This design was run with a modified .lib file in place of the original IHP SG13G2 PDK's. Gate delays, capacitances and power were changed (see the excerpt below), so these are not the results of the original IHP SG13G2. The PDK's .lef, .gds and wire RC files are unchanged.

<file path="src/rtl/alu_exec_unit.sv">
// alu_exec_unit
//   Execution end of the 3-bit ALU control code. add/sub/and/or (and the
//   unused codes 110/111) complete in one cycle; mult (shift-add) and div
//   (restoring) iterate WIDTH cycles behind a start/busy/done handshake.
// Ports
//   clk, rst          clock (rising edge), asynchronous active-high reset
//   start             launch an operation; sampled only in IDLE
//   ctrl              000 add, 001 sub, 010 mult, 011 div, 100 and, 101 or
//   op_a, op_b        signed operands (dividend / divisor for div)
//   busy              mult/div in flight; start is ignored
//   done              one-cycle pulse: result/result_hi/flags updated
//   result            sum/diff/logic, product low word, quotient
//   result_hi         product high word, remainder; 0 for one-cycle ops
//   zero, ovf         result == 0, signed overflow
//   div_zero          the last completed op was a divide by zero
module alu_exec_unit #(
   parameter int WIDTH = 16
) (
   input  logic             clk,
   input  logic             rst,
   input  logic             start,
   input  logic [2:0]       ctrl,
   input  logic [WIDTH-1:0] op_a,
   input  logic [WIDTH-1:0] op_b,
   output logic             busy,
   output logic             done,
   output logic [WIDTH-1:0] result,
   output logic [WIDTH-1:0] result_hi,
   output logic             zero,
   output logic             ovf,
   output logic             div_zero
);

   localparam int CW = $clog2(WIDTH + 1);

   localparam logic [1:0] S_IDLE = 2'd0;
   localparam logic [1:0] S_MUL  = 2'd1;
   localparam logic [1:0] S_DIV  = 2'd2;
   localparam logic [1:0] S_FIX  = 2'd3;

   logic [1:0]       state;
   logic [CW-1:0]    cnt;
   logic             is_div;
   logic             sa, sb;
   // mult: acc = running high word, lo = multiplier shifting out / product low word
   // div : acc = partial remainder,  lo = dividend shifting out / quotient bits in
   logic [WIDTH-1:0] acc, lo, mcand;

   function automatic logic [WIDTH-1:0] mag(input logic [WIDTH-1:0] v);
      return v[WIDTH-1] ? -v : v;
   endfunction

   assign busy = (state != S_IDLE);

   // single-cycle datapath
   logic [WIDTH-1:0] r1;
   logic             ov1;
   always_comb begin
      r1  = '0;
      ov1 = 1'b0;
      case (ctrl)
         3'b000: begin
            r1  = op_a + op_b;
            ov1 = (op_a[WIDTH-1] == op_b[WIDTH-1]) && (r1[WIDTH-1] != op_a[WIDTH-1]);
         end
         3'b001: begin
            r1  = op_a - op_b;
            ov1 = (op_a[WIDTH-1] != op_b[WIDTH-1]) && (r1[WIDTH-1] != op_a[WIDTH-1]);
         end
         3'b100:  r1 = op_a & op_b;
         3'b101:  r1 = op_a | op_b;
         default: r1 = '0;
      endcase
   end

   // one iteration step for each multi-cycle op
   logic [WIDTH:0] msum, dsh, dtrial;
   always_comb begin
      msum   = {1'b0, acc} + (lo[0] ? {1'b0, mcand} : '0);
      dsh    = {acc, lo[WIDTH-1]};
      dtrial = dsh - {1'b0, mcand};
   end

   // sign fix-up once the unsigned iterations are finished
   logic                 neg;
   logic [2*WIDTH-1:0]   prod;
   logic [WIDTH-1:0]     fq, fr;
   logic                 fovf;
   always_comb begin
      neg  = sa ^ sb;
      prod = neg ? -{acc, lo} : {acc, lo};
      fq   = neg ? -lo : lo;
      fr   = sa ? -acc : acc;
      // unsigned quotient MSB set with positive sign only for MIN / -1
      fovf = is_div ? (~neg & lo[WIDTH-1])
                    : (prod[2*WIDTH-1:WIDTH] != {WIDTH{prod[WIDTH-1]}});
   end

   always_ff @(posedge clk or posedge rst) begin
      if (rst) begin
         state     <= S_IDLE;
         cnt       <= '0;
         is_div    <= 1'b0;
         sa        <= 1'b0;
         sb        <= 1'b0;
         acc       <= '0;
         lo        <= '0;
         mcand     <= '0;
         done      <= 1'b0;
         result    <= '0;
         result_hi <= '0;
         zero      <= 1'b0;
         ovf       <= 1'b0;
         div_zero  <= 1'b0;
      end else begin
         done <= 1'b0;
         case (state)
            S_IDLE: if (start) begin
               if (ctrl == 3'b010 || (ctrl == 3'b011 && op_b != '0)) begin
                  is_div <= ctrl[0];
                  sa     <= op_a[WIDTH-1];
                  sb     <= op_b[WIDTH-1];
                  lo     <= mag(op_a);
                  mcand  <= mag(op_b);
                  acc    <= '0;
                  cnt    <= CW'(WIDTH);
                  state  <= ctrl[0] ? S_DIV : S_MUL;
               end else if (ctrl == 3'b011) begin
                  done      <= 1'b1;
                  result    <= '1;
                  result_hi <= op_a;
                  zero      <= 1'b0;
                  ovf       <= 1'b0;
                  div_zero  <= 1'b1;
               end else begin
                  done      <= 1'b1;
                  result    <= r1;
                  result_hi <= '0;
                  zero      <= (r1 == '0);
                  ovf       <= ov1;
                  div_zero  <= 1'b0;
               end
            end
            S_MUL: begin
               acc <= msum[WIDTH:1];
               lo  <= {msum[0], lo[WIDTH-1:1]};
               cnt <= cnt - 1'b1;
               if (cnt == CW'(1)) state <= S_FIX;
            end
            S_DIV: begin
               if (!dtrial[WIDTH]) begin
                  acc <= dtrial[WIDTH-1:0];
                  lo  <= {lo[WIDTH-2:0], 1'b1};
               end else begin
                  acc <= dsh[WIDTH-1:0];
                  lo  <= {lo[WIDTH-2:0], 1'b0};
               end
               cnt <= cnt - 1'b1;
               if (cnt == CW'(1)) state <= S_FIX;
            end
            default: begin
               done      <= 1'b1;
               result    <= is_div ? fq : prod[WIDTH-1:0];
               result_hi <= is_div ? fr : prod[2*WIDTH-1:WIDTH];
               zero      <= is_div ? (fq == '0) : (prod[WIDTH-1:0] == '0);
               ovf       <= fovf;
               div_zero  <= 1'b0;
               state     <= S_IDLE;
            end
         endcase
      end
   end

endmodule

</file>
<file path="config.mk">
export PLATFORM = ihp-sg13g2
export DESIGN_NAME = alu_exec_unit
export DESIGN_NICKNAME = d
export VERILOG_FILES = /design/src/rtl/alu_exec_unit.sv
export SDC_FILE = /design/constraint.sdc
export NUM_CORES = 1
export LEC_CHECK = 0
export ABC_AREA = 1
export BUFFER_PORTS_ARGS = -buffer_cell sg13g2_buf_2
export CAP_MARGIN = 20
export CELL_PAD_IN_SITES_DETAIL_PLACEMENT = 1
export CELL_PAD_IN_SITES_GLOBAL_PLACEMENT = 1
export CORE_MARGIN = 24
export CORE_UTILIZATION = 43
export CTS_BUF_LIST = sg13g2_buf_4 sg13g2_buf_8
export CTS_CLUSTER_DIAMETER = 60
export CTS_CLUSTER_SIZE = 5
export DETAILED_ROUTE_END_ITERATION = 16
export GPL_TIMING_DRIVEN = 0
export LIB_FILES = /design/modified/sg13g2_stdcell_typ_1p20V_25C.lib
export MAX_ROUTING_LAYER = Metal4
export PLACE_DENSITY = 0.82
export SETUP_SLACK_MARGIN = 0.15
export SYNTH_ARGS = -nofsm -noshare
export SYNTH_HDL_FRONTEND = slang
export SYNTH_SLANG_ARGS = --single-unit
</file>
<file path="constraint.sdc">
create_clock -name clk -period 2 [get_ports clk]
set_clock_uncertainty 0.1 [all_clocks]
set_input_delay 0.2 -clock clk [delete_from_list [all_inputs] [get_ports clk]]
set_output_delay 0.2 -clock clk [all_outputs]
set_load 0.01 [all_outputs]
</file>
<file path="ihp-sg13g2_excerpts/config.mk">
# From ihp-sg13g2/config.mk (excerpt)
# The design's config.mk overrides what is set with ?=.
export DONT_USE_CELLS += \
sg13g2_lgcp_1 \
sg13g2_sighold \
sg13g2_slgcp_1 \
sg13g2_dfrbp_2
export IO_PLACER_V ?= Metal2
export IO_PLACER_H ?= Metal3
export MIN_ROUTING_LAYER    ?= Metal2
export MAX_ROUTING_LAYER    ?= Metal5
</file>
<file path="ihp-sg13g2_excerpts/tech.lef">
# From ihp-sg13g2/lef/sg13g2_tech.lef (excerpt)
LAYER Metal1
  TYPE ROUTING ;
  DIRECTION HORIZONTAL ;
  PITCH 0.42 ;
  WIDTH 0.16 ;
END Metal1
LAYER Metal2
  TYPE ROUTING ;
  DIRECTION VERTICAL ;
  PITCH 0.48 ;
  WIDTH 0.20 ;
END Metal2
LAYER Metal3
  TYPE ROUTING ;
  DIRECTION HORIZONTAL ;
  PITCH 0.42 ;
  WIDTH 0.20 ;
END Metal3
LAYER Metal4
  TYPE ROUTING ;
  DIRECTION VERTICAL ;
  PITCH 0.48 ;
  WIDTH 0.20 ;
END Metal4
LAYER Metal5
  TYPE ROUTING ;
  DIRECTION HORIZONTAL ;
  PITCH 0.42 ;
  WIDTH 0.20 ;
END Metal5
# From ihp-sg13g2/lef/sg13g2_stdcell.lef (excerpt)
SITE CoreSite
  CLASS CORE ;
  SIZE 0.48 BY 3.78 ;
END CoreSite
</file>
<file path="ihp-sg13g2_excerpts/setRC.tcl">
# From ihp-sg13g2/setRC.tcl (excerpt)
# kohm/um and pF/um, for estimates until the routed wires are extracted.
set_layer_rc -layer Metal2 -resistance 2.53519E-03 -capacitance 1.69121E-04
set_layer_rc -layer Metal3 -resistance 1.54329E-03 -capacitance 1.82832E-04
set_layer_rc -layer Metal4 -resistance 6.31424E-04 -capacitance 1.66454E-04
set_layer_rc -layer Metal5 -resistance 6.84051E-04 -capacitance 8.57431E-05
set_wire_rc -signal -resistance 2.07259E-03 -capacitance 1.73072E-04
set_wire_rc -clock -resistance 2.48603E-03 -capacitance 1.44812E-04
</file>
<file path="ihp-sg13g2_excerpts/modified/cells.lib">
/* modified .lib: these are not the original PDK's values */
/* An excerpt, not the whole library; the values are the modified ones that the flow read. Cells:
   for some kinds of gate, the type with the most instances after synthesis (run 1). It also covers
   part of the worst setup path after layout (run 1). Delay tables are given for some arcs of that
   path, cut to the rows and columns near its slews and loads. Further tables are examples, with
   their first few index points only. Everything else is left out. */
/* /design/modified/sg13g2_stdcell_typ_1p20V_25C.lib (modified) */
library (sg13g2_stdcell_typ_1p20V_25C) {
  delay_model : table_lookup;
  capacitive_load_unit (1,pf);
  leakage_power_unit : "1pW";
  time_unit : "1ns";
  voltage_unit : "1V";
  nom_voltage : 1.2;
  power_lut_template (POWER_7x7ds1) {
    variable_1 : input_transition_time;
    variable_2 : total_output_net_capacitance;
  }
  lu_table_template (TIMING_DELAY_7x7ds1) {
    variable_1 : input_net_transition;
    variable_2 : total_output_net_capacitance;
  }
  power_lut_template (passive_POWER_7x1ds1) {
    variable_1 : input_transition_time;
  }
  cell (sg13g2_a21oi_1) {
    area : 9.072;
    cell_leakage_power : 243.836;
    pin (Y) {
      direction : "output";
      function : "!((A1*A2)+B1)";
    }
    pin (A1) {
      direction : "input";
      capacitance : 0.00250155;
      rise_capacitance : 0.00247831;
      fall_capacitance : 0.00252479;
    }
    pin (A2) {
      direction : "input";
      capacitance : 0.00253108;
      rise_capacitance : 0.00256953;
      fall_capacitance : 0.00249262;
    }
    pin (B1) {
      direction : "input";
      capacitance : 0.00238898;
      rise_capacitance : 0.0024475;
      fall_capacitance : 0.00233047;
    }
  }
  cell (sg13g2_a21oi_2) {
    area : 14.5152;
    pin (Y) {
      direction : "output";
      function : "!((A1*A2)+B1)";
      timing () {
        related_pin : "A1";
        timing_sense : negative_unate;
        timing_type : combinational;
        cell_rise (TIMING_DELAY_7x7ds1) {
          index_1 ("0.0186, 0.0966");
          index_2 ("0.001, 0.0468, 0.078");
          values ( \
            "0.0384203, 0.160668, 0.242102", \
            "0.0605681, 0.189804, 0.271652" \
          );
        }
      }
    }
    pin (A1) {
      direction : "input";
      capacitance : 0.00482482;
      rise_capacitance : 0.00477923;
      fall_capacitance : 0.00487041;
    }
    pin (A2) {
      direction : "input";
      capacitance : 0.00504663;
      rise_capacitance : 0.00512223;
      fall_capacitance : 0.00497104;
    }
    pin (B1) {
      direction : "input";
      capacitance : 0.00468129;
      rise_capacitance : 0.00479877;
      fall_capacitance : 0.0045638;
    }
  }
  cell (sg13g2_and3_1) {
    area : 12.7008;
    cell_leakage_power : 225.859;
    pin (X) {
      direction : "output";
      function : "(A*B*C)";
      timing () {
        related_pin : "A";
        timing_sense : positive_unate;
        timing_type : combinational;
        cell_rise (TIMING_DELAY_7x7ds1) {
          index_1 ("0.0186, 0.0966, 0.174");
          index_2 ("0.001, 0.0234");
          values ( \
            "0.0925974, 0.170473", \
            "0.125351, 0.203753", \
            "0.149194, 0.229177" \
          );
        }
      }
    }
    pin (A) {
      direction : "input";
      capacitance : 0.00271322;
      rise_capacitance : 0.0027056;
      fall_capacitance : 0.00272083;
    }
    pin (B) {
      direction : "input";
      capacitance : 0.00269042;
      rise_capacitance : 0.00273549;
      fall_capacitance : 0.00264535;
    }
    pin (C) {
      direction : "input";
      capacitance : 0.00269905;
      rise_capacitance : 0.00275697;
      fall_capacitance : 0.00264113;
    }
  }
  cell (sg13g2_buf_1) {
    area : 7.2576;
    cell_leakage_power : 172.095;
    pin (X) {
      direction : "output";
      function : "A";
    }
    pin (A) {
      direction : "input";
      capacitance : 0.00237656;
      rise_capacitance : 0.00240737;
      fall_capacitance : 0.00234575;
    }
  }
  cell (sg13g2_buf_8) {
    area : 23.5872;
    pin (X) {
      direction : "output";
      function : "A";
      timing () {
        related_pin : "A";
        timing_sense : positive_unate;
        timing_type : combinational;
        cell_fall (TIMING_DELAY_7x7ds1) {
          index_1 ("0.0186, 0.0966, 0.174");
          index_2 ("0.001, 0.1872");
          values ( \
            "0.0428677, 0.0874371", \
            "0.0681346, 0.113527", \
            "0.0849572, 0.131821" \
          );
        }
      }
    }
    pin (A) {
      direction : "input";
      capacitance : 0.00899407;
      rise_capacitance : 0.00914429;
      fall_capacitance : 0.00884386;
    }
  }
  cell (sg13g2_dfrbpq_1) {
    area : 48.9888;
    cell_leakage_power : 684.091;
    pin (Q) {
      direction : "output";
      function : "IQ";
    }
    pin (CLK) {
      direction : "input";
      capacitance : 0.00285277;
      rise_capacitance : 0.00305843;
      fall_capacitance : 0.00261283;
      internal_power () {
        rise_power (passive_POWER_7x1ds1) {
          index_1 ("0.0186, 0.0966, 0.174");
          values ( \
            "0.0106049, 0.0102341, 0.0102594" \
          );
        }
      }
    }
    pin (D) {
      direction : "input";
      capacitance : 0.00146221;
      rise_capacitance : 0.00145182;
      fall_capacitance : 0.00147261;
    }
    pin (RESET_B) {
      direction : "input";
      capacitance : 0.00523926;
      rise_capacitance : 0.00524949;
      fall_capacitance : 0.00523073;
    }
    ff (IQ,IQN) {
      clear : "RESET_B'";
      clocked_on : "CLK";
      next_state : "D";
    }
  }
  cell (sg13g2_dfrbpq_2) {
    area : 50.8032;
    pin (Q) {
      direction : "output";
      function : "IQ";
      timing () {
        related_pin : "CLK";
        timing_sense : non_unate;
        timing_type : rising_edge;
        cell_fall (TIMING_DELAY_7x7ds1) {
          index_1 ("0.0186, 0.0966");
          index_2 ("0.001, 0.0468, 0.078");
          values ( \
            "0.166796, 0.229169, 0.264228", \
            "0.204373, 0.266674, 0.301771" \
          );
        }
      }
    }
    pin (CLK) {
      direction : "input";
      capacitance : 0.00286243;
      rise_capacitance : 0.00306844;
      fall_capacitance : 0.00262208;
    }
    pin (D) {
      direction : "input";
      capacitance : 0.00146598;
      rise_capacitance : 0.00145573;
      fall_capacitance : 0.00147624;
    }
    pin (RESET_B) {
      direction : "input";
      capacitance : 0.00528464;
      rise_capacitance : 0.00529531;
      fall_capacitance : 0.00527575;
    }
    ff (IQ,IQN) {
      clear : "RESET_B'";
      clocked_on : "CLK";
      next_state : "D";
    }
  }
  cell (sg13g2_inv_1) {
    area : 5.4432;
    cell_leakage_power : 105.845;
    pin (Y) {
      direction : "output";
      function : "!(A)";
      timing () {
        related_pin : "A";
        timing_sense : negative_unate;
        timing_type : combinational;
        cell_rise (TIMING_DELAY_7x7ds1) {
          index_1 ("0.0186, 0.0966");
          index_2 ("0.001, 0.0234");
          values ( \
            "0.0129558, 0.053485", \
            "0.025095, 0.0802488" \
          );
        }
      }
    }
    pin (A) {
      direction : "input";
      capacitance : 0.00286745;
      rise_capacitance : 0.0029192;
      fall_capacitance : 0.00281571;
    }
  }
  cell (sg13g2_mux2_1) {
    area : 18.144;
    cell_leakage_power : 285.753;
    pin (X) {
      direction : "output";
      function : "(!S*A0)+(S*A1)";
      timing () {
        related_pin : "A0";
        timing_sense : positive_unate;
        timing_type : combinational;
        cell_rise (TIMING_DELAY_7x7ds1) {
          index_1 ("0.0186, 0.0966");
          index_2 ("0.001, 0.0234");
          values ( \
            "0.0482127, 0.0913093", \
            "0.0698852, 0.113185" \
          );
        }
      }
    }
    pin (A0) {
      direction : "input";
      capacitance : 0.0025303;
      rise_capacitance : 0.00256894;
      fall_capacitance : 0.00249165;
    }
    pin (A1) {
      direction : "input";
      capacitance : 0.002625;
      rise_capacitance : 0.00266348;
      fall_capacitance : 0.00258651;
    }
    pin (S) {
      direction : "input";
      capacitance : 0.00459578;
      rise_capacitance : 0.0046379;
      fall_capacitance : 0.00455367;
    }
  }
  cell (sg13g2_nand2_1) {
    area : 7.2576;
    cell_leakage_power : 105.619;
    pin (Y) {
      direction : "output";
      function : "!(A*B)";
      internal_power () {
        related_pin : "B";
        rise_power (POWER_7x7ds1) {
          index_1 ("0.0186, 0.0966, 0.174");
          index_2 ("0.001, 0.0234, 0.039");
          values ( \
            "0.00168797, 0.00181564, 0.00179428", \
            "0.00155596, 0.00169785, 0.00170234", \
            "0.00165664, 0.00164448, 0.00167659" \
          );
        }
      }
    }
    pin (A) {
      direction : "input";
      capacitance : 0.0026262;
      rise_capacitance : 0.00266415;
      fall_capacitance : 0.00258824;
    }
    pin (B) {
      direction : "input";
      capacitance : 0.00271009;
      rise_capacitance : 0.00281739;
      fall_capacitance : 0.00260278;
    }
  }
  cell (sg13g2_nand2_2) {
    area : 10.8864;
    pin (Y) {
      direction : "output";
      function : "!(A*B)";
      timing () {
        related_pin : "A";
        timing_sense : negative_unate;
        timing_type : combinational;
        cell_fall (TIMING_DELAY_7x7ds1) {
          index_1 ("0.0966, 0.174");
          index_2 ("0.001, 0.0468");
          values ( \
            "0.0491508, 0.171584", \
            "0.061064, 0.207901" \
          );
        }
      }
    }
    pin (A) {
      direction : "input";
      capacitance : 0.00508837;
      rise_capacitance : 0.00517264;
      fall_capacitance : 0.00500412;
    }
    pin (B) {
      direction : "input";
      capacitance : 0.00519895;
      rise_capacitance : 0.0054166;
      fall_capacitance : 0.00498129;
    }
  }
  cell (sg13g2_nor2_1) {
    area : 7.2576;
    cell_leakage_power : 91.2159;
    pin (Y) {
      direction : "output";
      function : "!(A+B)";
    }
    pin (A) {
      direction : "input";
      capacitance : 0.00294946;
      rise_capacitance : 0.00292181;
      fall_capacitance : 0.0029771;
    }
    pin (B) {
      direction : "input";
      capacitance : 0.00283149;
      rise_capacitance : 0.00290299;
      fall_capacitance : 0.00275998;
    }
  }
  cell (sg13g2_nor3_2) {
    area : 16.3296;
    pin (Y) {
      direction : "output";
      function : "!(A+B+C)";
      timing () {
        related_pin : "C";
        timing_sense : negative_unate;
        timing_type : combinational;
        cell_rise (TIMING_DELAY_7x7ds1) {
          index_1 ("0.0186, 0.0966, 0.174");
          index_2 ("0.001, 0.0468");
          values ( \
            "0.043983, 0.24085", \
            "0.066051, 0.268697", \
            "0.0796015, 0.297776" \
          );
        }
      }
    }
    pin (A) {
      direction : "input";
      capacitance : 0.0055869;
      rise_capacitance : 0.00552309;
      fall_capacitance : 0.00565071;
    }
    pin (B) {
      direction : "input";
      capacitance : 0.00557925;
      rise_capacitance : 0.00557765;
      fall_capacitance : 0.00558084;
    }
    pin (C) {
      direction : "input";
      capacitance : 0.00540469;
      rise_capacitance : 0.00557086;
      fall_capacitance : 0.00523852;
    }
  }
  cell (sg13g2_o21ai_1) {
    area : 9.072;
    cell_leakage_power : 241.882;
    pin (Y) {
      direction : "output";
      function : "!((A1+A2)*B1)";
      timing () {
        related_pin : "A2";
        timing_sense : negative_unate;
        timing_type : combinational;
        cell_fall (TIMING_DELAY_7x7ds1) {
          index_1 ("0.0186, 0.0966");
          index_2 ("0.001, 0.0234");
          values ( \
            "0.0314579, 0.106938", \
            "0.0500525, 0.134993" \
          );
        }
      }
      internal_power () {
        related_pin : "B1";
        rise_power (POWER_7x7ds1) {
          index_1 ("0.0186, 0.0966");
          index_2 ("0.001, 0.0234");
          values ( \
            "0.00124282, 0.0016197", \
            "0.00113027, 0.00144649" \
          );
        }
      }
    }
    pin (A1) {
      direction : "input";
      capacitance : 0.00256238;
      rise_capacitance : 0.00263278;
      fall_capacitance : 0.00249198;
    }
    pin (A2) {
      direction : "input";
      capacitance : 0.00253886;
      rise_capacitance : 0.00268093;
      fall_capacitance : 0.00239678;
    }
    pin (B1) {
      direction : "input";
      capacitance : 0.00243932;
      rise_capacitance : 0.00250771;
      fall_capacitance : 0.00237093;
    }
  }
  cell (sg13g2_or3_1) {
    area : 12.7008;
    cell_leakage_power : 192.638;
    pin (X) {
      direction : "output";
      function : "(A+B+C)";
      timing () {
        related_pin : "A";
        timing_sense : positive_unate;
        timing_type : combinational;
        cell_rise (TIMING_DELAY_7x7ds1) {
          index_1 ("0.0186, 0.0966, 0.174");
          index_2 ("0.001, 0.0234, 0.039");
          values ( \
            "0.0432528, 0.088572, 0.117858", \
            "0.0706461, 0.11623, 0.145488", \
            "0.0892701, 0.135585, 0.164819" \
          );
        }
      }
    }
    pin (A) {
      direction : "input";
      capacitance : 0.00197161;
      rise_capacitance : 0.00197966;
      fall_capacitance : 0.00196358;
    }
    pin (B) {
      direction : "input";
      capacitance : 0.001921;
      rise_capacitance : 0.00194893;
      fall_capacitance : 0.00189307;
    }
    pin (C) {
      direction : "input";
      capacitance : 0.00182634;
      rise_capacitance : 0.00189954;
      fall_capacitance : 0.00175315;
    }
  }
  cell (sg13g2_xnor2_1) {
    area : 14.5152;
    cell_leakage_power : 440.173;
    pin (Y) {
      direction : "output";
      function : "!(A^B)";
      timing () {
        related_pin : "A";
        timing_sense : non_unate;
        timing_type : combinational;
        cell_rise (TIMING_DELAY_7x7ds1) {
          index_1 ("0.0186, 0.0966, 0.174");
          index_2 ("0.001, 0.0234, 0.039");
          values ( \
            "0.0315497, 0.108121, 0.160281", \
            "0.0475239, 0.126778, 0.17915", \
            "0.0574474, 0.142893, 0.195717" \
          );
        }
      }
    }
    pin (A) {
      direction : "input";
      capacitance : 0.00567801;
      rise_capacitance : 0.00571153;
      fall_capacitance : 0.00564449;
    }
    pin (B) {
      direction : "input";
      capacitance : 0.00513919;
      rise_capacitance : 0.00516071;
      fall_capacitance : 0.00511768;
    }
  }
}
</file>
Results with the modified .lib:
## After elaboration in Yosys (flattened, before gate mapping)

Cells that the tools add are included.

- Register bits: 94
- Output and inout port bits: 37

- Add/subtract/negate cells: 10
- Eq/ne operators: 17
- Muxes and demuxes: 51
- Bitwise gates (word level): 6
- Reductions and logical operators: 19

Operators with widths:

| kind | number |
|---|---|
| 2-to-1 mux 16 bit | 18 |
| one-hot mux 16 bit (3 select lines) | 2 |
| negator 16 bit | 4 |
| one-hot mux 16 bit (2 select lines) | 2 |
| one-hot mux 16 bit (4 select lines) | 1 |
| zero test 16 bit | 3 |
| 2-to-1 mux 32 bit | 1 |
| negator 32 bit | 1 |
| adder 16 x 16 -> 17 bit | 1 |
| subtractor 17 x 16 -> 17 bit | 1 |
| adder 16 bit | 1 |
| bitwise AND 16 bit | 1 |
| != test 16 bit | 1 |
| OR 16 bit | 1 |
| nonzero test 16 bit | 1 |
| subtractor 16 bit | 1 |
| AND reduction 3 bit | 5 |
| 2-to-1 mux 1 bit | 14 |
| 2-to-1 mux 5 bit | 2 |
| one-hot mux 1 bit (2 select lines) | 5 |
| one-hot mux 5 bit (2 select lines) | 1 |
| 2-to-1 mux 2 bit | 4 |
| equality test 3 x 2 -> 1 bit, second input constant | 2 |
| equality test 3 bit, second input constant | 2 |
| other kinds (20) | 28 |

## Depth between registers and ports, before layout

Gate-level depths: netlist (run 1).

- Word-level depth: 8
- Mapped depth: 26
- Gate-level depth less buffers: 25

## Least setup slack after synthesis (run 1)

No wires, ideal clock.

- Kind: reg2reg
- From: reg lo[1]
- To: reg ovf
- Setup time: 0.120 ns
- Arrival: 1.704 ns
- Data required time: 1.780 ns
- Path slack: 0.076 ns
- Stages on the path, launching flop included: 21
- Path buffers: 1
- Period minus slack after synthesis: 1.924 ns
- Cell sequence: dfrbpq_1 -> nor2_2 -> nand4_1 -> nor3_2 -> nand2_2 -> nor2_2 -> nand2_2 -> nor2_2 -> nand2_2 -> nor2_1 -> nand2_2 -> nor3_2 -> buf_2 -> a21oi_1 -> xnor2_1 -> nor3_1 -> nor2b_1 -> mux2_1 -> a21oi_1 -> o21ai_1 -> o21ai_1

- Word-level cells in the longest chain between the ends: 5

Ends and longest elaborated chain:

| what | line | text |
|---|---|---|
| start, declared | 47 | `logic [WIDTH-1:0] acc, lo, mcand;` |
| start signal, assigned | 123 | `lo <= mag(op_a);` |
| start signal, assigned | 146 | `lo <= {msum[0], lo[WIDTH-1:1]};` |
| start signal, assigned | 153 | `lo <= {lo[WIDTH-2:0], 1'b1};` |
| negator 32 bit | 91 | `prod = neg ? -{acc, lo} : {acc, lo};` |
| 2-to-1 mux 32 bit | 91 |  |
| != test 16 bit | 96 | `: (prod[2*WIDTH-1:WIDTH] != {WIDTH{prod[WIDTH-1]}});` |
| 2-to-1 mux 1 bit | 95 | `fovf = is_div ? (~neg & lo[WIDTH-1])` |
| one-hot mux 1 bit (2 select lines) | 117 | `case (state)` |
| end signal, assigned | 140 | `ovf <= ov1;` |
| end signal, assigned | 166 | `ovf <= fovf;` |
| end, declared | 30 | `output logic ovf,` |

No other way between the ends.
A chain may end at the register's enable or synchronous reset.

## Final worst setup path (run 1)

- From: reg lo[3]
- To: reg result[8]

- Word-level cells in the longest chain between the ends: 4

Ends and longest elaborated chain:

| what | line | text |
|---|---|---|
| negator 32 bit / negator 16 bit (equally long branches) | 91, 92 |  |
| 2-to-1 mux 32 bit / 2-to-1 mux 16 bit (equally long branches) | 91, 92 |  |
| 2-to-1 mux 16 bit (*) | 163 | `result <= is_div ? fq : prod[WIDTH-1:0];` |
| one-hot mux 16 bit (2 select lines) (*) | 117 |  |
| end signal, assigned | 137 | `result <= r1;` |
| end signal, assigned | 163 |  |
| end, declared | 27 | `output logic [WIDTH-1:0] result,` |

Every way passes the cells marked *; elsewhere a longest branch is shown, timed or not.

## The excerpt's cells in the synthesized netlist (run 1)

Instances and area:

| cell type | number | area (um^2) |
|---|---|---|
| o21ai_1 | 222 | 2014.0 |
| nand2_1 | 173 | 1255.6 |
| inv_1 | 170 | 925.3 |
| nor2_1 | 135 | 979.8 |
| a21oi_1 | 122 | 1106.8 |
| dfrbpq_1 | 94 | 4604.9 |
| xnor2_1 | 69 | 1001.5 |
| buf_1 | 64 | 464.5 |
| nand2_2 | 11 | 119.8 |
| mux2_1 | 7 | 127.0 |
| buf_8 | 4 | 94.3 |
| nor3_2 | 4 | 65.3 |
| a21oi_2 | 4 | 58.1 |
| and3_1 | 2 | 25.4 |
| or3_1 | 1 | 12.7 |
| types not in the excerpt (18) | 260 | 2676.1 |
| total | 1342 | 15531.2 |

## Slew, load and delay along the final worst setup path (run 1)

Loads are pin plus wire capacitance. Wire resistance can move a delay away from a plain table lookup.

- Kind: reg2reg
- Clock arrival at the launching flip-flop: 0.1612 ns

Arc by arc:

| cell type | timing arc | transitions | wire delay to the input (ns) | input transition (ns) | fanout | load capacitance (pF) | arc delay (ns) |
|---|---|---|---|---|---|---|---|
| dfrbpq_2 | CLK -> Q | rise -> fall | 0.0000 | 0.0236 | 4 | 0.0373 | 0.2181 |
| inv_1 | A -> Y | fall -> rise | 0.0006 | 0.0698 | 3 | 0.0179 | 0.0585 |
| nand4_1 | C -> Y | rise -> fall | 0.0003 | 0.0550 | 1 | 0.0057 | 0.1302 |
| buf_2 | A -> X | fall -> fall | 0.0001 | 0.1035 | 2 | 0.0117 | 0.0776 |
| nor3_2 | C -> Y | fall -> rise | 0.0002 | 0.0222 | 2 | 0.0150 | 0.1052 |
| nand2_2 | A -> Y | rise -> fall | 0.0002 | 0.1245 | 2 | 0.0092 | 0.0769 |
| buf_1 | A -> X | fall -> fall | 0.0001 | 0.0559 | 1 | 0.0042 | 0.0520 |
| buf_1 | A -> X | fall -> fall | 0.0000 | 0.0165 | 1 | 0.0039 | 0.0400 |
| buf_1 | A -> X | fall -> fall | 0.0000 | 0.0149 | 1 | 0.0059 | 0.0430 |
| buf_1 | A -> X | fall -> fall | 0.0001 | 0.0188 | 1 | 0.0068 | 0.0455 |
| buf_1 | A -> X | fall -> fall | 0.0001 | 0.0205 | 1 | 0.0034 | 0.0403 |
| buf_1 | A -> X | fall -> fall | 0.0000 | 0.0141 | 1 | 0.0046 | 0.0406 |
| [... 14 more ...] | -- | -- | -- | -- | -- | -- | -- |
| buf_1 | A -> X | fall -> fall | 0.0001 | 0.0200 | 1 | 0.0051 | 0.0431 |
| buf_1 | A -> X | fall -> fall | 0.0000 | 0.0173 | 1 | 0.0090 | 0.0487 |
| buf_2 | A -> X | fall -> fall | 0.0002 | 0.0248 | 1 | 0.0126 | 0.0540 |
| buf_1 | A -> X | fall -> fall | 0.0002 | 0.0214 | 1 | 0.0071 | 0.0468 |
| buf_1 | A -> X | fall -> fall | 0.0001 | 0.0211 | 1 | 0.0072 | 0.0468 |
| buf_2 | A -> X | fall -> fall | 0.0001 | 0.0213 | 1 | 0.0176 | 0.0572 |
| buf_8 | A -> X | fall -> fall | 0.0005 | 0.0263 | 1 | 0.0140 | 0.0484 |
| buf_8 | A -> X | fall -> fall | 0.0003 | 0.0143 | 2 | 0.0180 | 0.0455 |
| a21oi_2 | A1 -> Y | fall -> rise | 0.0004 | 0.0149 | 1 | 0.0112 | 0.0645 |
| nand2b_2 | A_N -> Y | rise -> rise | 0.0002 | 0.0714 | 1 | 0.0197 | 0.1237 |
| o21ai_1 | A2 -> Y | rise -> fall | 0.0006 | 0.0642 | 1 | 0.0086 | 0.0696 |
| o21ai_1 | A1 -> Y | fall -> rise | 0.0001 | 0.0723 | 1 | 0.0077 | 0.1073 |

- Arrival: 2.5207 ns
- Data required time: 1.9250 ns
- Path slack: -0.5957 ns

Results with the modified .lib:
==> impl_results.md, run 1 <==
- Yosys warnings: 1
- Final HPWL DP: 40300 um
- Top post-synthesis cells by area: dfrbpq_1 (30%), o21ai_1 (13%), nand2_1 (8.1%)
- Clk Latency, worst-skew pair: 160 ps
- Port-buffer cells: 63
- CP required: 1920 ps
- Max-slew violations: 0
- Synthesis-stage register bit count: 94
- Number of global-route vias before repair: 12419
- Detailed Route Iter0 Violations: 2287
- Post-synth top area cell: dfrbpq_1
- Post-route setup TNS: -25760 ps
- Count leader, synth: o21ai_1
- Pre-antenna DRT Iters: 5
- Worst R2R Path Depth: 37
- Final Hold Viols: 0
- Net Count, Synth: 1380
- Ant diodes: 0
- Routed vias/inst: 7.52
- RePlAce Congestion: 0.647
- Seq/Total Area, Yosys: 0.296
- Initial Util: 0.442
- # rows: 49
- Slew at the pin with the worst max-slew slack: 439 ps
- Crit path DAT: 2520 ps
- Routed WL: 82800 um
- Core area: 0.0351 mm2
- Fin cells: 1962
- Relative slew slack: 0.825
- Cell family with most CP delay: buffers and inverters
- Drc violations: 0
- Top cell type's share of synthesized area: 0.296
- Total GRT Usage: 0.213
- Layout Utilization: 0.650
- Final min period: 2600 ps
- LEAKAGE: 1160 nW
- Final net count: 2000
- Peak fanout along the critical path: 4
- Post-CTS Hold Buffers: 0
- Crit path kind: flip-flop to flip-flop
- Area Overhead vs Synth: 47.0%
- CP dominant cell by count: buf_1
- Synth Flop Type: dfrbpq_1
- H-tree levels: 4
- Metal2 Routed Length: 35000 um
- Final Setup Violations: 92
- Netlist Area Pre-Place: 0.0155 mm2
- CTS tree: built
- CP max-delay cell: dfrbpq_2
- Hold path depth: 2
- Status: finished with violations
- Vias: 14755
- Failing checks: max-fanout violations, negative setup slack
- Synth top cells by count: o21ai_1 (222), nand2_1 (173), inv_1 (170), nor2_1 (135), a21oi_1 (122)
- Max incr delay on CP: 220 ps
- Initial antenna violation count: 0
- Synth Instances: 1342
- Metal3 wire length: 30700 um
- Drt wl/cell: 42.2 um
- Clock transition at path regs: 20 ps
- Crit. End Element: flip-flop
- Crit path launch type: flip-flop
- Largest net degree at the start of global routing: 17
- Max Cap Viol: 0
- Area after DPL: 0.0166 mm2
- Instance count on the critical path: 37
- Final WS setup: -596 ps
- FMAX: 385 MHz
- Power, Total: 16.9 mW
- Floorplan die height: 238 um
- Well-tap cell count: 0
- Deepest clock path buffer count: 2
- First-pass GRT wire length: 99000 um
- DP Cell Count: 1473
- PwrDens: 739 mW/mm2
- CTS buffer count: 17
- Die width: 238 um
- Grt total ovfl: 0
- Worst Hold Class: flip-flop to flip-flop
- Syn Area/Cell: 11.6 um2
- Share of cells above drive strength 1: 0.245
- IO Pins: 75
- Routed Antenna Nets: 0
- Period Utilization, post-route: 1.30
- Worst vdd ir: 20.3 mV
- Yosys cell types: 33
- Final instance area: 0.0228 mm2
- Buf/Inv on CP: 30
- Fill cell count: 2692
- RSZ-0062 raised after global routing: true
- Clock root buffer master: buf_8
- Max-fanout violation count: 1
- Metal4 wire length: 17100 um
- Clock Sink Count: 94
- Die area: 0.0567 mm2
[cells by family (layout without fill, tap and decap cells)]
logic type,after synthesis,after routing,share of synthesized area
and+or+nand+nor,498,498,0.266
xor gates and xnor gates,81,81,0.0757
buffers and inverters,252,872,0.104
muxes,7,7,0.00818
DFF,94,94,0.296
AOI/OAI and AO/OA,410,410,0.250
[final timing paths]
| check | startpoint | endpoint | slack, ps |
|---|---|---|---|
| setup / recovery | lo[3] | result[8] | -600 |
| hold / removal | result[6] | result[6] | 160 |
| setup reg to reg | lo[3] | result[8] | -600 |
| hold reg to reg | result[6] | result[6] | 160 |
| max in group asynchronous | rst | mcand[9] | 710 |
| min in group asynchronous | rst | lo[1] | 430 |
[layout make-up]
class | count | area (um2) | area share
multi-input cells | 996 | 9930 | 0.435
inverters | 174 | 1040 | 0.0454
plain buffers | 78 | 1090 | 0.0478
clock buffers | 17 | 401 | 0.0176
repair buffers | 601 | 5750 | 0.252
clock inverters | 2 | 10.9 | 0.000477
flip-flops and latches | 94 | 4620 | 0.202
[per-layer routing]
| layer | share of wire | GRT usage | vias to the layer above |
|---|---|---|---|
| Metal5 | 0 | - | - |
| Metal4 | 0.21 | 0.0412 | 0 |
| Metal3 | 0.37 | 0.213 | 1963 |
| Metal2 | 0.42 | 0.384 | 7023 |
| Metal1 | - | - | 5769 |
[power breakdown]
part	internal [mW]	switching, mW	total, mW
Combinational	4.16	7.19	11.4
Sequential	3.78	0.574	4.36
Clock	0.540	0.623	1.16
[stage by stage]
stage | hold WS, ps | setup slack [ps]
final | 165 | -596
after global routing | 145 | -694
after CTS | 116 | -194
after detailed placement | 161 | -573
after floorplan | 152 | 76.3
after global placement | 159 | -456
[tightest hold or removal path, delay by kind of cell (launching register included)]
family                 cells  cell delay [ps]
buffers and inverters      1               20
AOI/OAI and AO/OA          1               40
DFF                        1              170
[cells in the final DEF (no fill, tap or decap), drive strengths merged, types with 14 or more instances in the layout]
cell type  count
buf          696
o21ai        222
nand2        184
inv          176
nor2         147
a21oi        126
dfrbpq        94
nand3         74
xnor2         69
a22oi         51
nor3          30
nand2b        21
nand3b        17
nor2b         14
[registers in the layout, summed over array words and instances (netlist names), 2 cells and up]
name,count
lo,16
result_hi,16
mcand,16
state,2
acc,16
cnt,5
result,16
[what timing repair did]
action | in CTS | in global routing
gates resized for setup | 168 | 274
setup endpoints to repair | 92 | 94
pin swaps | 95 | 124
hold endpoints to repair | 0 | 0
setup buffers | 388 | 82
Note: power is estimated with default switching activity, not from simulation.
==> run 2, diff against run 1 <==
CORE_UTILIZATION = 47   (was 43)
PLACE_DENSITY = 0.85   (was 0.82)
clock period = 2.62 ns   (was 2 ns; I/O delays follow)
Results with the modified .lib:
==> run 2 against run 1 <==
Net effect: the run ends with max-fanout violations unresolved; non-clock buffer count is 428 lower; sequential power is 26% lower; register-to-register slack gained 760 ps; power shrank 43%; first-iteration DRC count fell by 69%; global-route usage shrank 4.3 points; sequential share of layout area increased by 6.2 points; clock power is 29% lower; fmax increased by 5.7%; final cell count down 22%; die area decreased by 6.8%; critical endpoint is now ovf; largest cell class unchanged.
==> impl_results.md, run 2 (synthesis results as in run 1) <==
- Status: finished with violations
- Failing checks: max-fanout violations
- DP Cell Count: 1471 (-0.14%)
- PwrDens: 549 mW/mm2 (-26%)
- Floorplan die height: 230 um (-3.5%)
- Clock Sink Count: 94 (unchanged)
- Max-slew violations: 0 (unchanged)
- Clock root buffer master: buf_8
- CP max-delay cell: dfrbpq_2
- Deepest clock path buffer count: 2 (unchanged)
- Period Utilization, post-route: 0.938 (-0.360)
- Critical Path, Cell by Cell: nor2_2 > nand4_1 > buf_1 > nor3_2 > nand2_2 > nor2_2 > nand2_2 > nor2_2 > nand2_2 > nor2_2 > nand2_2 > nor3_2 > buf_2 > buf_2 > a21oi_1 > xnor2_1 > nor3_2 > nand3_1 > o21ai_1 > a21oi_2 > o21ai_1 > o21ai_1
- Area Overhead vs Synth: 12.3%
- H-tree levels: 4 (unchanged)
- Pre-antenna DRT Iters: 5 (unchanged)
- IO Pins: 75 (unchanged)
- Worst Hold Class: flip-flop to flip-flop
- First-pass GRT wire length: 72700 um (-27%)
- Fin cells: 1534 (-22%)
- Slew at the pin with the worst max-slew slack: 353 ps (-86.0 ps)
- Grt total ovfl: 0 (unchanged)
- Clk Latency, worst-skew pair: 160 ps (about the same)
- Final Setup Violations: 0 (-100%)
- Port-buffer cells: 63 (unchanged)
- Routed WL: 49200 um (-41%)
- Crit. End Element: flip-flop
- Routed Antenna Nets: 0 (unchanged)
- CTS tree: built
- Power, Total: 9.58 mW (-43%)
- Final min period: 2460 ps (-139 ps)
- Fill cell count: 2540 (-5.6%)
- Drt wl/cell: 32.1 um (-24%)
- Max incr delay on CP: 210 ps (about the same)
- CTS buffer count: 17 (unchanged)
- Initial Util: 0.482 (+0.0396)
- Most frequent cells in the layout: o21ai_1 (222), nand2_1 (171), inv_1 (169)
- Worst slack at placement: -44.6 ps (+528 ps)
- Max-fanout violation count: 1 (unchanged)
- Routed vias/inst: 6.61 (-12%)
- Relative slew slack: 0.859 (+0.0343)
- RePlAce Congestion: 0.649 (+0.31%)
- Initial antenna violation count: 0 (unchanged)
- Vias: 10146 (-31%)
- Detailed Route Iter0 Violations: 717 (-69%)
- Most common cell after layout, fill and taps aside: o21ai_1
- Ant diodes: 0 (unchanged)
- Area after DPL: 0.0166 mm2 (-0.25%)
- Final net count: 1572 (-21%)
- Max Cap Viol: 0 (unchanged)
- Final instance area: 0.0174 mm2 (-24%)
- Worst vdd ir: 11.8 mV (-42%)
- CP required: 2560 ps (+640 ps)
- Core area: 0.0322 mm2 (-8.2%)
- Share of cells above drive strength 1: 0.107 (-0.138)
- Peak fanout along the critical path: 8 (+4)
- Number of global-route vias before repair: 9874 (-20%)
- Post-CTS Hold Buffers: 0 (unchanged)
- Final WS setup: 163 ps (+759 ps)
- Final HPWL DP: 39500 um (-1.9%)
- Die area: 0.0528 mm2 (-6.8%)
- Die width: 230 um (-3.5%)
- Well-tap cell count: 0 (unchanged)
- LEAKAGE: 1530 nW (+32%)
- Clock transition at path regs: 20 ps (about the same)
- FMAX: 407 MHz (+5.7%)
- Drc violations: 0 (unchanged)
- Largest net degree at the start of global routing: 17 (unchanged)
- RSZ-0062 raised after global routing: true
- Crit path launch type: flip-flop
- Crit path DAT: 2390 ps (-130 ps)
- # rows: 47 (-4.1%)
- Final Hold Viols: 0 (unchanged)
- Crit path kind: flip-flop to flip-flop
- Total GRT Usage: 0.170 (-0.0431)
==> run 2: changes by cell type in the layout (fill, tap and decap cells not counted), sizes merged <==
cell,change
buf,-428
==> run 2: cell type report <==
class                           instances  area (um2)  area share
Inverter                              174         963      0.0552
Buffer                                 78         666      0.0382
Clock inverter                          2        10.9    0.000624
Clock buffer                           17         401      0.0230
Sequential cell                        94        4610       0.265
Timing Repair Buffer                  173        1400      0.0805
Multi-Input combinational cell        996        9380       0.538
==> run 2: worst paths after layout <==
| kind | startpoint | end | slack (ps) | depth (start not counted) |
|---|---|---|---|---|
| hold / removal | result[6] | result[6] | 170 | 2 |
| setup reg to reg | lo[1] | ovf | 160 | 22 |
| setup / recovery | lo[1] | ovf | 160 | 22 |
| min in group asynchronous | rst | state[1] | 410 | 3 |
| max in group asynchronous | rst | acc[15] | 1550 | 5 |
| hold reg to reg | result[6] | result[6] | 170 | 2 |
==> run 2: metrics by stage <==
stage           util  TNS [ps]  hold slack [ps]
6_report       0.541         0              166
5_1_grt        0.541         0              181
4_1_cts        0.531         0              169
3_5_place_dp   0.514      -101              161
3_3_place_gp   0.500         0              160
2_1_floorplan      -         0              152
==> run 2: power by group <==
part / internal (mW) / switching (mW) / total [mW]
sequential: 2.89 / 0.353 / 3.24
clock: 0.411 / 0.412 / 0.824
combinational: 1.79 / 3.73 / 5.52
total: 5.08 / 4.49 / 9.58
==> run 2: per-layer routing <==
metal,wire [um],GRT usage,up-vias,part of all wire
Metal1,-,-,4896,-
Metal5,0,-,-,0
Metal4,3410,0.00243,0,0.069
Metal2,23200,0.295,4779,0.47
Metal3,22600,0.202,471,0.46
==> run 2: what timing repair did <==
action | CTS | global route
setup buffers | 16 | 28
resized for setup | 5 | 28
setup endpoints to repair | 15 | 42
pin swaps | 4 | 27
==> run 2: critical path, delay by kind of cell, from the launching register on <==
kind                   cells  cell delay, ps
XOR/XNOR                   1              90
flip-flops                 1             210
AND/OR/NAND/NOR           13            1260
AO/OA/AOI/OAI              5             440
buffers and inverters      3             250
==> run 3, diff against run 2 <==
RECOVER_POWER = 25   (was default)
Results with the modified .lib:
==> run 3 against run 2 <==
Net effect: the flow still finishes with violations (max-fanout violations); clock-buffer cell count stayed put; first-iteration DRC count is 3.3% lower; flip-flop and latch count stayed put; global-route usage stayed put; via count is 0.35% higher; hold slack worse by 2.2 ps; final cell count stayed put; sequential share of layout area is 0.094 points higher; critical path type unchanged; largest power group unchanged.
==> impl_results.md, run 3 (synthesis results as in run 1) <==
- Status: finished with violations
- Failing checks: max-fanout violations
- Grt total ovfl: 0 (unchanged)
- Final HPWL DP: 39500 um (unchanged)
- Crit path launch type: flip-flop
- Power, Total: 9.54 mW (-0.40%)
- Number of global-route vias before repair: 9874 (unchanged)
- Routed vias/inst: 6.64 (+0.35%)
- Drt wl/cell: 32.1 um (about the same)
- PwrDens: 549 mW/mm2 (about the same)
- DP Cell Count: 1471 (unchanged)
- Final min period: 2470 ps (+9.28 ps)
- Ant diodes: 0 (unchanged)
- Period Utilization, post-route: 0.941 (+0.00354)
- Crit. End Element: flip-flop
- Final net count: 1572 (unchanged)
- H-tree levels: 4 (unchanged)
- Area after DPL: 0.0166 mm2 (unchanged)
- Largest net degree at the start of global routing: 17 (unchanged)
- Layout Utilization: 0.539 (-0.00191)
- CP required: 2560 ps (about the same)
- Total GRT Usage: 0.170 (unchanged)
- Initial Util: 0.482 (unchanged)
- Clock transition at path regs: 20 ps (about the same)
- Well-tap cell count: 0 (unchanged)
- Most common cell after layout, fill and taps aside: o21ai_1
- IO Pins: 75 (unchanged)
- Share of cells above drive strength 1: 0.0847 (-0.0222)
- Max Used Layer: Metal4
- Hold WS: 164 ps (-2.22 ps)
- Port-buffer cells: 63 (unchanged)
- Reg2Reg Setup Slack: 150 ps (about the same)
- Drc violations: 0 (unchanged)
- Area Overhead vs Synth: 11.9%
- Die width: 230 um (unchanged)
- Routed WL: 49200 um (about the same)
- Core area: 0.0322 mm2 (unchanged)
- Crit path DAT: 2400 ps (about the same)
- Final WS setup: 154 ps (-9.28 ps)
- Slew at the pin with the worst max-slew slack: 353 ps (-0.0861 ps)
- Final Hold Viols: 0 (unchanged)
- Routed Antenna Nets: 0 (unchanged)
- Final instance area: 0.0174 mm2 (-0.35%)
- Clock root buffer master: buf_8
- Worst slack at placement: -44.6 ps (unchanged)
- Most frequent cells in the layout: o21ai_1 (222), buf_1 (197), nand2_1 (171)
- CTS buffer count: 17 (unchanged)
- Post-route setup TNS: 0 ps (unchanged)
- Clk Latency, worst-skew pair: 160 ps (about the same)
- Worst Hold Class: flip-flop to flip-flop
- Peak fanout along the critical path: 8 (unchanged)
- # rows: 47 (unchanged)
- Metal3 wire length: 22600 um (-0.17%)
- Die area: 0.0528 mm2 (unchanged)
- Vias: 10182 (+0.35%)
- Max-fanout violation count: 1 (unchanged)
- Fin cells: 1534 (unchanged)
- Clock Sink Count: 94 (unchanged)
- Detailed Route Iter0 Violations: 693 (-3.3%)
- Metal4 wire length: 3200 um (-6.1%)
- Pre-antenna DRT Iters: 5 (unchanged)
- Metal2 Routed Length: 23500 um (+1.1%)
- First-pass GRT wire length: 72700 um (unchanged)
- Crit path kind: flip-flop to flip-flop
- LEAKAGE: 1530 nW (about the same)
- RePlAce Congestion: 0.649 (unchanged)
- Floorplan die height: 230 um (unchanged)
- Worst vdd ir: 12.2 mV (+3.1%)
- Max Cap Viol: 0 (unchanged)
- Relative slew slack: 0.859 (about the same)
- Max-slew violations: 0 (unchanged)
- FMAX: 406 MHz (-0.38%)
- Deepest clock path buffer count: 2 (unchanged)
- Final Setup Violations: 0 (unchanged)
- RSZ-0062 raised after global routing: true
- CTS tree: built
- Initial antenna violation count: 0 (unchanged)
- Post-CTS Hold Buffers: 0 (unchanged)
## run 3: worst max-delay path, cell delays in order (launching register included)
cell	delay (ps)
dfrbpq_2	210
nor2_2	100
nand4_1	110
buf_1	80
nor3_2	120
nand2_2	90
nor2_2	90
nand2_2	80
nor2_2	90
nand2_2	80
nor2_2	80
nand2_2	90
nor3_2	110
buf_2	80
buf_2	80
a21oi_1	70
xnor2_1	90
nor3_2	90
nand3_1	110
o21ai_1	140
a21oi_2	100
o21ai_1	80
o21ai_1	50
## run 3: per-layer routing
| layer | track usage | up-vias |
|---|---|---|
| Metal5 | - | - |
| Metal4 | 0.00243 | 0 |
| Metal3 | 0.202 | 445 |
| Metal2 | 0.295 | 4835 |
| Metal1 | - | 4902 |
## run 3: report_power, final
| part | total, mW | switching, mW | internal [mW] |
|---|---|---|---|
| Clock | 0.825 | 0.413 | 0.411 |
| Combinational | 5.48 | 3.73 | 1.75 |
| Sequential | 3.24 | 0.351 | 2.89 |
## run 3: repair_timing
action	in CTS	in global routing
setup buffers	16	28
resized for setup	5	28
hold endpoints to repair	0	0
pin swaps	4	27
setup endpoints to repair	15	42
## run 3: cell type report
class / instances / area (um2)
Inverter: 174 / 963
Buffer: 78 / 666
Clock inverter: 2 / 10.9
Timing Repair Buffer: 173 / 1340
Sequential cell: 94 / 4610
Multi-Input combinational cell: 996 / 9380
Fill cell: 2556 / 14900
Clock buffer: 17 / 401
## run 3: path summary, 6_finish.rpt
| check | from | endpoint | cells after the start |
|---|---|---|---|
| setup / recovery | lo[0] | ovf | 22 |
| hold / removal | result[6] | result[6] | 2 |
| setup reg to reg | lo[0] | ovf | 22 |
| hold reg to reg | result[6] | result[6] | 2 |
| max in group asynchronous | rst | acc[15] | 5 |
| min in group asynchronous | rst | state[1] | 3 |
